`src/rtl/fifo_wr_arbiter.sv`:
```
// Packet-aware round-robin arbiter sharing the write port of the dual-clock FIFO.
// The grant is held until the owner's packet ends (or is force-terminated).
module fifo_wr_arbiter #(
    parameter int NUM_REQ       = 4,
    parameter int DATA_WIDTH    = 32,
    parameter int MAX_PKT_BEATS = 16,
    parameter int ID_W          = $clog2(NUM_REQ)
) (
    input  logic                          clk_a,
    input  logic                          rst_a_n,
    input  logic [NUM_REQ-1:0]            i_req_valid,
    input  logic [NUM_REQ-1:0]            i_req_last,
    input  logic [NUM_REQ*DATA_WIDTH-1:0] i_req_data,
    output logic [NUM_REQ-1:0]            o_req_ready,
    output logic [DATA_WIDTH-1:0]         o_wdata,
    output logic                          o_wvalid,
    output logic                          o_wlast,
    output logic [ID_W-1:0]               o_wid,
    input  logic                          i_wready,
    input  logic                          i_almost_full,
    output logic                          o_busy,
    output logic                          o_pkt_err
);

    localparam int                CNT_W    = $clog2(MAX_PKT_BEATS + 1);
    localparam logic [CNT_W-1:0]  CNT_LAST = CNT_W'(MAX_PKT_BEATS - 1);
    localparam logic [ID_W-1:0]   ID_TOP   = ID_W'(NUM_REQ - 1);
    localparam logic [ID_W:0]     ID_NUM   = (ID_W + 1)'(NUM_REQ);

    typedef enum logic {
        IDLE,
        LOCKED
    } state_t;

    state_t                  state;
    logic [ID_W-1:0]         gnt_id;
    logic [ID_W-1:0]         rr_ptr;
    logic [CNT_W-1:0]        beat_cnt;
    logic                    pkt_err_q;

    logic [DATA_WIDTH-1:0]   req_data [NUM_REQ];
    logic                    win_found;
    logic [ID_W-1:0]         win_id;
    logic [ID_W:0]           srch;
    logic                    locked;
    logic                    sel_valid;
    logic                    sel_last;
    logic                    force_end;
    logic                    accept;

    always_comb begin
        for (int k = 0; k < NUM_REQ; k++) begin
            req_data[k] = i_req_data[k*DATA_WIDTH +: DATA_WIDTH];
        end
    end

    // Round-robin search starting at rr_ptr, wrapping modulo NUM_REQ.
    // NOTE: every signal written here gets a default first so no latch is inferred.
    always_comb begin
        win_found = 1'b0;
        win_id    = '0;
        srch      = '0;
        for (int i = 0; i < NUM_REQ; i++) begin
            srch = {1'b0, rr_ptr} + (ID_W + 1)'(i);
            if (srch >= ID_NUM) begin
                srch = srch - ID_NUM;
            end
            if (!win_found && i_req_valid[srch[ID_W-1:0]]) begin
                win_found = 1'b1;
                win_id    = srch[ID_W-1:0];
            end
        end
    end

    assign locked    = (state == LOCKED);
    assign sel_valid = i_req_valid[gnt_id];
    assign sel_last  = i_req_last[gnt_id];
    assign force_end = (beat_cnt == CNT_LAST) && !sel_last;

    assign o_wvalid  = locked && sel_valid;
    assign o_wlast   = locked && (sel_last || force_end);
    assign o_wdata   = req_data[gnt_id];
    assign o_wid     = gnt_id;
    assign o_busy    = locked;
    assign o_pkt_err = pkt_err_q;
    assign accept    = o_wvalid && i_wready;

    always_comb begin
        o_req_ready = '0;
        if (locked && i_wready) begin
            o_req_ready[gnt_id] = 1'b1;
        end
    end

    // NOTE: sequential state uses non-blocking assignments only.
    always_ff @(posedge clk_a or negedge rst_a_n) begin
        if (!rst_a_n) begin
            state     <= IDLE;
            gnt_id    <= '0;
            rr_ptr    <= '0;
            beat_cnt  <= '0;
            pkt_err_q <= 1'b0;
        end else begin
            pkt_err_q <= locked && accept && force_end;
            case (state)
                IDLE: begin
                    if (!i_almost_full && win_found) begin
                        gnt_id   <= win_id;
                        rr_ptr   <= (win_id == ID_TOP) ? '0 : win_id + ID_W'(1);
                        beat_cnt <= '0;
                        state    <= LOCKED;
                    end
                end
                LOCKED: begin
                    if (accept) begin
                        if (beat_cnt != CNT_LAST) begin
                            beat_cnt <= beat_cnt + CNT_W'(1);
                        end
                        // A forced beat always carries o_wlast, so it ends the packet here too.
                        if (o_wlast) begin
                            state <= IDLE;
                        end
                    end
                end
                default: state <= IDLE;
            endcase
        end
    end

endmodule

```
`config.mk`:
```
export PLATFORM = asap7
export DESIGN_NAME = fifo_wr_arbiter
export DESIGN_NICKNAME = d
export VERILOG_FILES = /design/src/rtl/fifo_wr_arbiter.sv
export SDC_FILE = /design/constraint.sdc
export NUM_CORES = 1
export LEC_CHECK = 0
export BUFFER_PORTS_ARGS = -buffer_cell BUFx2_ASAP7_75t_R
export CAP_MARGIN = 30
export CORE_AREA = 2 2 10.4 10.6
export CORNER = WC
export DETAILED_ROUTE_END_ITERATION = 7
export DIE_AREA = 0 0 12.4 12.6
export PLACE_DENSITY = 0.87
export SETUP_SLACK_MARGIN = 20.0
export SYNTH_ARGS = -nofsm -noshare
export SYNTH_HDL_FRONTEND = slang
export SYNTH_SLANG_ARGS = --single-unit
```
`constraint.sdc`:
```
# times in ps, capacitances in fF
create_clock -name clk_a -period 1240 [get_ports clk_a]
set_input_delay 248 -clock clk_a [delete_from_list [all_inputs] [get_ports clk_a]]
set_output_delay 248 -clock clk_a [all_outputs]
set_load 5 [all_outputs]
```
==> out/metrics.yaml, run 1 <==
critical_path:
  critPathCaptureType: "output pin"
  required_ps: 992
  start_kind: "register"
  crit_fanout: 74
  r2r_start: "o_wid[1]"
  crit_type: "register to output pin"
  critPathArrivalTime_ps: 504
  critPathLaunch: "o_wid[1]"
clock_network:
  cts_root_buffer: "BUFx2"
  clk_path_buf_depth: 2
  cts_made_buffers: 3
  cts_sinks: 11
  path_clk_slew_ps: 35
  cts_hold_buffers: 0
  htree_levels: 1
  cts_tree: "done"
  clock_latency_ps: 60
  cts_setup_buffers: 0
  ctsResizeCount: 0
logic_synthesis:
  synth_area_leader_cell: "AO21x1"
  yosys_most_used_dff: "DFFASRHQNx1"
  synth_cell_type_count: 29
  ys_seq_elements: 11
  synthArstFlopShare: 1.000
  yosysWarnings: 1
  yosysMostFrequentCell: "AO21x1"
  mappedNetlistArea_um2: 32.00
  syn_inst: 321
  postSynthAreaPerCell_um2: 0.09970
  yosysSeqAreaShare: 0.1303
  synth_top_area_share: 0.1886
  synthTopCellsByArea: "AO21x1, AND2x2, DFFASRHQNx1"
  yosys-top-cells-count: "AO21x1, AND2x2, OA21x2, OR2x2, BUFx2"
power_and_ir_drop:
  power_uw: 190.6
  peakVddDrop_mv: 0.9518
  p_leak_nw: 550.3
  power_density_nw_per_um2: 4160
floorplanning:
  die_y_um: 12.60
  fp.dieArea_um2: 156.2
  core_um2: 69.60
  start_util: 0.4598
  num_rows: 31
  ios: 182
  die-width_um: 12.40
sta:
  fin_skew_ps: 5.432
  timing.final.crit_share: 0.6068
  finalMaxSlewViolations: 0
  setup_viol: 0
  hold_slack_ps: 116.6
  relSlewSlack: 0.2454
  min_period_ps: 752.5
  hold_viol: 0
  setup-tns-final_ps: 0
  timing.fmax_mhz: 1329
  tightest_slew_ps: 241.5
  rsz0062_at_grt: "no"
layout:
  final_nets: 632
  finish.utilization: 0.6581
  antenna_cells: 0
  syn2layout_area_growth_pct: 43.14
  final_layout_size_suffix_gt1_frac: 0.7006
  final_cell_area_um2: 45.81
detailed_routing:
  via_per_inst: 6.407
  vias: 3543
  drt-initial-drc-count: 107
  drcViolationCount: 0
  firstDrtPassIters: 2
  ant_nets: 0
  routed_wl_mm: 1.187
  avgRoutedWirePerCell_um: 2.146
place:
  finalWeightedCongestion: 0.5671
  hpwl_um: 995.3
  io_buffers: 181
  placed_cell_area_um2: 45.39
grt:
  grt.busiest_layer: "M2"
  grt_pass1_vias: 3426
  gr-usage-m2: 0.1658
  grt_max_degree: 75
  grtUsagem3: 0.1549
  grtUsageTotal: 0.08655
  use_m4: 0.04379
  gr-total-overflow: 0
  grt_pass1_wl_mm: 1.752
hold_path:
  hp-start: "rr_ptr[0]"
  holdCritPathClass: "register to register"
outcome:
  status: "completed"
run:
  drv_cap: 0
## state kept, by name (all words and copies together), names as in the netlist
| signal | count |
|---|---|
| beat_cnt | 5 |
| o_wid | 2 |
| rr_ptr | 2 |
| o_busy | 1 |
| o_pkt_err | 1 |
## critical path, stage by stage, from the launching register on
cell	delay, ps
DFFASRHQNx1	109
BUFx3	105
AND2x2	69
AO21x1	38
OR2x2	38
OA21x2	27
BUFx2	44
## cell usage in the layout, fill, tap and decap left out
cell type / n
AOI21x1: 2
INVx3: 1
AO32x1: 2
NOR2x1: 2
DFFASRHQNx1: 11
AND4x1: 2
NAND3x1: 2
OAI21x1: 1
AO21x2: 2
BUFx3: 1
OR4x2: 1
AOI211x1: 1
OR3x1: 5
OR4x1: 4
AO211x2: 2
TIEHIx1: 11
AND3x1: 7
OAI22x1: 1
BUFx10: 1
AND2x2: 67
AO221x1: 1
NOR3x1: 1
BUFx2: 185
OA211x2: 6
NAND2x1: 6
AO21x1: 69
INVx2: 2
INVx1: 18
OA21x2: 38
OR2x2: 38
AND5x1: 1
## cells by family after synthesis
family / Yosys count / share of synthesized area
and+or+nand+nor: 136 / 0.3831
AOI/OAI and AO/OA: 125 / 0.3854
buffers and inverters: 48 / 0.09977
DFF: 11 / 0.1303
other: 1 / 0.001367
## layout make-up
cell class              count  area, µm²
fillers                   426      23.79
multi-input cells         261      24.60
clock buffers               4     0.4228
tie cells                  11     0.4811
well taps                  62      1.808
flip-flops and latches     11      4.170
repair buffers            183      13.36
inverters                  21     0.9769
## report_power, final
group	internal (mW)	switching, mW
combinational	0.0788	0.0858
clock	0.00456	0.00283
sequential	0.0128	0.00525
## final timing paths
kind / slack, ps / endpoint / depth (start not counted)
setup / recovery: 488 / o_wdata[17] / 6
hold / removal: 117 / rr_ptr[0] / 1
setup reg to reg: 699 / beat_cnt[1] / 6
hold reg to reg: 117 / rr_ptr[0] / 1
max in group asynchronous: 1029 / beat_cnt[1] / 1
min in group asynchronous: 184 / o_pkt_err / 1
## per-layer routing
metal | part of all wire | wire (µm)
M6 | 0 | 0
M4 | 0.14 | 170
M2 | 0.32 | 375
M7 | 0 | 0
M5 | 0.13 | 149
M3 | 0.41 | 492
## through the flow
stage / worst slack [ps] / cells
finish: 487.5 / 553
floorplan: 601.3 / 331
CTS: 498.2 / 553
detailed placement: 544.8 / 549
global placement: 547.1 / 549
global route: 468.5 / 553
Power figures use the tool's default switching activity.
==> inputs of run 2 (changes only) <==
CORE_AREA = 2 2 11.1 11.3   (was 2 2 10.4 10.6)
DIE_AREA = 0 0 13.1 13.3   (was 0 0 12.4 12.6)
PLACE_DENSITY = 0.79   (was 0.87)
clock period = 680 ps   (was 1240 ps; I/O delays follow)
==> run 2 against run 1 <==
Against the previous run:
- core utilization shrank 8.2 points
- design area grew 1.1%
- via count grew 0.31%
- non-clock buffer count grew 4
- critical path type unchanged
- critical endpoint is now o_wdata[20]
==> out/metrics.yaml, run 2 (synthesis results as in run 1) <==
clock_network:
  cts_hold_buffers: 0
  ctsResizeCount: 0
  cts_root_buffer: "BUFx2"
  htree_levels: 1
  clk_path_buf_depth: 2
  cts_sinks: 11
  path_clk_slew_ps: 37
  clock_latency_ps: 61
  cts_made_buffers: 3
  cts_setup_buffers: 0
  cts_tree: "done"
grt:
  grt_pass1_wl_mm: 1.795
  gr-total-overflow: 0
  grtUsageTotal: 0.07944
  grt_pass1_vias: 3497
  grt_max_degree: 75
critical_path:
  endpoint: "o_wdata[20]"
  timing.rr.end: "beat_cnt[1]"
  crit_type: "register to output pin"
  critPathLaunch: "o_wid[1]"
  required_ps: 544
  critPathCaptureType: "output pin"
  r2r_slack_ps: 165
  reg2regPathDepth: 6
  critPathArrivalTime_ps: 509
  start_kind: "register"
  crit_fanout: 74
  r2r_start: "o_wid[1]"
place:
  placed_cell_area_um2: 45.88
  hpwl_mm: 1.033
  io_buffers: 181
  finalWeightedCongestion: 0.5657
detailed_routing:
  avgRoutedWirePerCell_um: 2.164
  wl_m3_um: 504
  drcViolationCount: 0
  firstDrtPassIters: 2
  routed_wl_mm: 1.214
  via_per_inst: 6.335
  drt-initial-drc-count: 69
  vias: 3554
  wl_m2_um: 387
  ant_nets: 0
  wl_m4_um: 182
power_and_ir_drop:
  power_density_nw_per_um2: 7558
  peakVddDrop_mv: 2.076
  p_comb_frac: 0.864
  intPower_uw: 177.4
  pwr-share-clk: 0.040
  switchingPower_uw: 172.1
  p_leak_nw: 557.0
  swShare: 0.4916
  seq_power_share: 0.096
run:
  drv_cap: 0
sta:
  rsz0062_at_grt: "no"
  setup_viol: 0
  finalMaxSlewViolations: 0
  tightest_slew_ps: 244.5
  timing.final.crit_share: 0.9481
  setup-tns-final_ps: 0
  min_period_ps: 644.7
  fin_skew_ps: 5.253
  relSlewSlack: 0.2360
  hold_viol: 0
  timing.fmax_mhz: 1551
outcome:
  status: "completed"
layout:
  final_nets: 636
  final_common_cell: "BUFx2"
  antenna_cells: 0
  syn2layout_area_growth_pct: 44.69
  final_layout_size_suffix_gt1_frac: 0.7030
  final_cell_area_um2: 46.31
  largest_reg_flops: 5
  final_cell_mix: "BUFx2, AO21x1, AND2x2, OR2x2, OA21x2"
  largest-register: "beat_cnt"
floorplanning:
  fp.dieArea_um2: 174.2
  start_util: 0.3983
  die_y_um: 13.30
  num_rows: 33
  ios: 182
  core_um2: 80.35
  die-width_um: 13.10
hold_path:
  holdCritPathClass: "input port to asynchronous set/reset pin"
run 2: worst min path at each step:
| stage | from | endpoint | slack, ps | cells after the start |
|---|---|---|---|---|
| finish | rst_a_n | beat_cnt[2] | 72 | 1 |
| CTS | rst_a_n | o_busy | 73 | 1 |
| global route | rst_a_n | o_busy | 69 | 1 |
| floorplan | beat_cnt[4] | beat_cnt[4] | 107 | 2 |
| detailed placement | beat_cnt[4] | beat_cnt[4] | 117 | 2 |
| global placement | beat_cnt[4] | beat_cnt[4] | 113 | 2 |
run 2: metrics by stage:
stage	hold WS (ps)	util	instances	power (mW)	worst slack [ps]
after floorplan	107.3	-	331	0.2808	198.9
after global placement	113.4	0.5710	557	0.3358	128.7
after detailed placement	117.3	0.5710	557	0.3385	120.9
after CTS	73.02	0.5763	561	0.3526	47.93
after global routing	69.39	0.5763	561	0.3646	31.59
final	71.51	0.5763	561	0.3500	35.30
run 2: layout make-up:
type / count / area, µm²
Fill cell: 482 / 34.04
Multi-Input combinational cell: 261 / 24.60
Timing Repair Buffer: 187 / 13.73
Sequential cell: 11 / 4.170
Tap cell: 66 / 1.925
Inverter: 21 / 0.9769
Tie cell: 11 / 0.4811
Clock buffer: 4 / 0.4228
run 2: critical path, stage by stage, from the launching register on:
cell and delay (ps):
DFFASRHQNx1 111, BUFx3 97, AND2x2 71, AO21x1 35, OR2x2 35, OA21x2 27
BUFx2 43
run 2: power groups by stage:
stage / clock (mW) / combinational (mW) / sequential [mW]
after detailed placement: 0 / 0.304 / 0.0341
final: 0.0139 / 0.302 / 0.0337
after floorplan: 0 / 0.252 / 0.0292
after global routing: 0.0146 / 0.315 / 0.0345
after global placement: 0 / 0.302 / 0.0339
after CTS: 0.0139 / 0.305 / 0.0337
run 2: routing by layer:
| metal | vias up | part of all wire | track usage |
|---|---|---|---|
| M6 | 0 | 0 | 0 |
| M1 | 1423 | - | - |
| M4 | 111 | 0.15 | 0.03763 |
| M2 | 1739 | 0.32 | 0.1529 |
| M5 | 2 | 0.12 | 0.05596 |
| M3 | 279 | 0.42 | 0.1463 |
| M7 | - | 0 | 0 |
==> inputs of run 3 (changes only) <==
CELL_PAD_IN_SITES_DETAIL_PLACEMENT = 0   (was not set)
CELL_PAD_IN_SITES_GLOBAL_PLACEMENT = 1   (was not set)
CORE_AREA = 2 2 13 13.2   (was 2 2 11.1 11.3)
DIE_AREA = 0 0 15 15.2   (was 0 0 13.1 13.3)
PLACE_DENSITY = not set   (was 0.79)
PLACE_DENSITY_LB_ADDON = 0.1   (was not set)
==> run 3 against run 2 <==
Against the previous run:
- power is 0.69% lower
- flip-flop and latch count stayed put
- first-iteration DRC count is 14% lower
- via count is 2.1% lower
==> out/metrics.yaml, run 3 (synthesis results as in run 1) <==
layout:
  largest-register: "beat_cnt"
  final_cell_mix: "BUFx2, AO21x1, AND2x2, OR2x2, OA21x2"
  final_cell_count_no_fill: 574
  syn2layout_area_growth_pct: 45.51
  largest_reg_flops: 5
  finish.utilization: 0.3953
  final_nets: 635
  final_common_cell: "BUFx2"
  final_layout_size_suffix_gt1_frac: 0.7024
  final_cell_area_um2: 46.57
  antenna_cells: 0
sta:
  relSlewSlack: 0.3803
  timing.fmax_mhz: 1589
  finalMaxSlewViolations: 0
  setup-tns-final_ps: 0
  setup_viol: 0
  min_period_ps: 629.4
  rsz0062_at_grt: "no"
  tightest_slew_ps: 198.3
  fin_skew_ps: 2.454
  hold_viol: 0
  timing.final.crit_share: 0.9255
critical_path:
  critPathCaptureType: "output pin"
  required_ps: 544
  path_buf_inv: 2
  crit_slowest_cell: "DFFASRHQNx1"
  path_depth: 6
  crit_fanout: 71
  r2r_start: "o_wid[0]"
  start_kind: "register"
  r2r_slack_ps: 188
  reg2regPathDepth: 5
  timing.rr.end: "beat_cnt[2]"
  crit_chain: "BUFx5 > AND2x2 > AO21x1 > OR2x2 > OA21x2 > BUFx2"
  endpoint: "o_wdata[18]"
  critPathArrivalTime_ps: 493
  critPathTopFamily: "buffers and inverters"
  crit_type: "register to output pin"
  cp_slowest_stage_delay_ps: 117
  critPathLaunch: "o_wid[1]"
grt:
  grt_pass1_vias: 3433
  grtUsageTotal: 0.06652
  gr-total-overflow: 0
  grt_max_degree: 72
  grt_pass1_wl_mm: 1.955
power_and_ir_drop:
  intPower_uw: 174.8
  power_density_nw_per_um2: 7464
  switchingPower_uw: 172.3
  swShare: 0.4956
  seq_power_share: 0.095
  peakVddDrop_mv: 2.466
  p_comb_frac: 0.868
  pwr-share-clk: 0.037
  p_leak_nw: 554.1
place:
  hpwl_mm: 1.099
  finalWeightedCongestion: 0.5323
  dp.cells: 570
  io_buffers: 181
  placed_cell_area_um2: 46.19
detailed_routing:
  ant_nets: 0
  avgRoutedWirePerCell_um: 2.300
  vias: 3479
  via_per_inst: 6.061
  drt-initial-drc-count: 59
  routed_wl_mm: 1.320
  firstDrtPassIters: 3
  drcViolationCount: 0
clock_network:
  cts_sinks: 11
  cts_tree: "done"
  cts_setup_buffers: 0
  path_clk_slew_ps: 25
  clk_path_buf_depth: 2
  htree_levels: 1
  cts_hold_buffers: 0
  clock_latency_ps: 69
  ctsResizeCount: 0
  cts_root_buffer: "BUFx4"
  cts_made_buffers: 3
hold_path:
  holdCritPathClass: "input port to asynchronous set/reset pin"
floorplanning:
  die_y_um: 15.20
  start_util: 0.2717
  die-width_um: 15
  core_um2: 117.8
  fp.dieArea_um2: 228.0
  ios: 182
  num_rows: 40
run:
  drv_cap: 0
outcome:
  status: "completed"
==> run 3: cell count changes in the layout (fill, tap and decap cells not counted) <==
cell    change
BUFx4       +3
BUFx6f      -1
BUFx10      -1
BUFx5       +1
BUFx2       -3
==> run 3: metal layers <==
layer	wire length (µm)	vias up	track usage
M4	153	104	0.03165
M3	527	236	0.1170
M1	-	1421	-
M5	170	2	0.05111
M2	467	1716	0.1308
M7	0	-	0
M6	0	0	0
==> run 3: how the worst min path moves through the flow <==
stage	endpoint	startpoint
floorplan	beat_cnt[4]	beat_cnt[4]
global placement	beat_cnt[4]	beat_cnt[4]
detailed placement	rr_ptr[0]	rr_ptr[0]
CTS	o_pkt_err	rst_a_n
global route	o_pkt_err	rst_a_n
finish	o_pkt_err	rst_a_n
==> run 3: layout make-up <==
class / count / area (µm²)
Tie cell: 11 / 0.4811
Timing Repair Buffer: 186 / 13.63
Inverter: 21 / 0.9769
Multi-Input combinational cell: 261 / 24.60
Fill cell: 728 / 71.24
Clock buffer: 4 / 0.3791
Tap cell: 80 / 2.333
Sequential cell: 11 / 4.170
==> run 3: through the flow <==
stage / total power [mW] / setup WS [ps] / hold slack [ps]
2_1_floorplan: 0.2808 / 198.9 / 107.3
3_3_place_gp: 0.3386 / 135.0 / 117.6
3_5_place_dp: 0.3391 / 134.9 / 116.8
4_1_cts: 0.3522 / 55.51 / 69.03
5_1_grt: 0.3647 / 32.37 / 68.67
6_report: 0.3476 / 50.63 / 67.73
==> run 3: power groups by stage <==
stage / registers [mW] / clock network [mW] / logic [mW]
2_1_floorplan: 0.0292 / 0 / 0.252
3_3_place_gp: 0.0335 / 0 / 0.305
3_5_place_dp: 0.0334 / 0 / 0.306
4_1_cts: 0.0332 / 0.0129 / 0.306
5_1_grt: 0.0341 / 0.0136 / 0.317
6_report: 0.0331 / 0.0128 / 0.302
==> run 3: worst register-to-register path, stage by stage (launching register included) <==
cell and delay [ps]:
DFFASRHQNx1 93, BUFx2 116, AO211x2 89, AND4x1 89, AND3x1 51, OR2x2 28
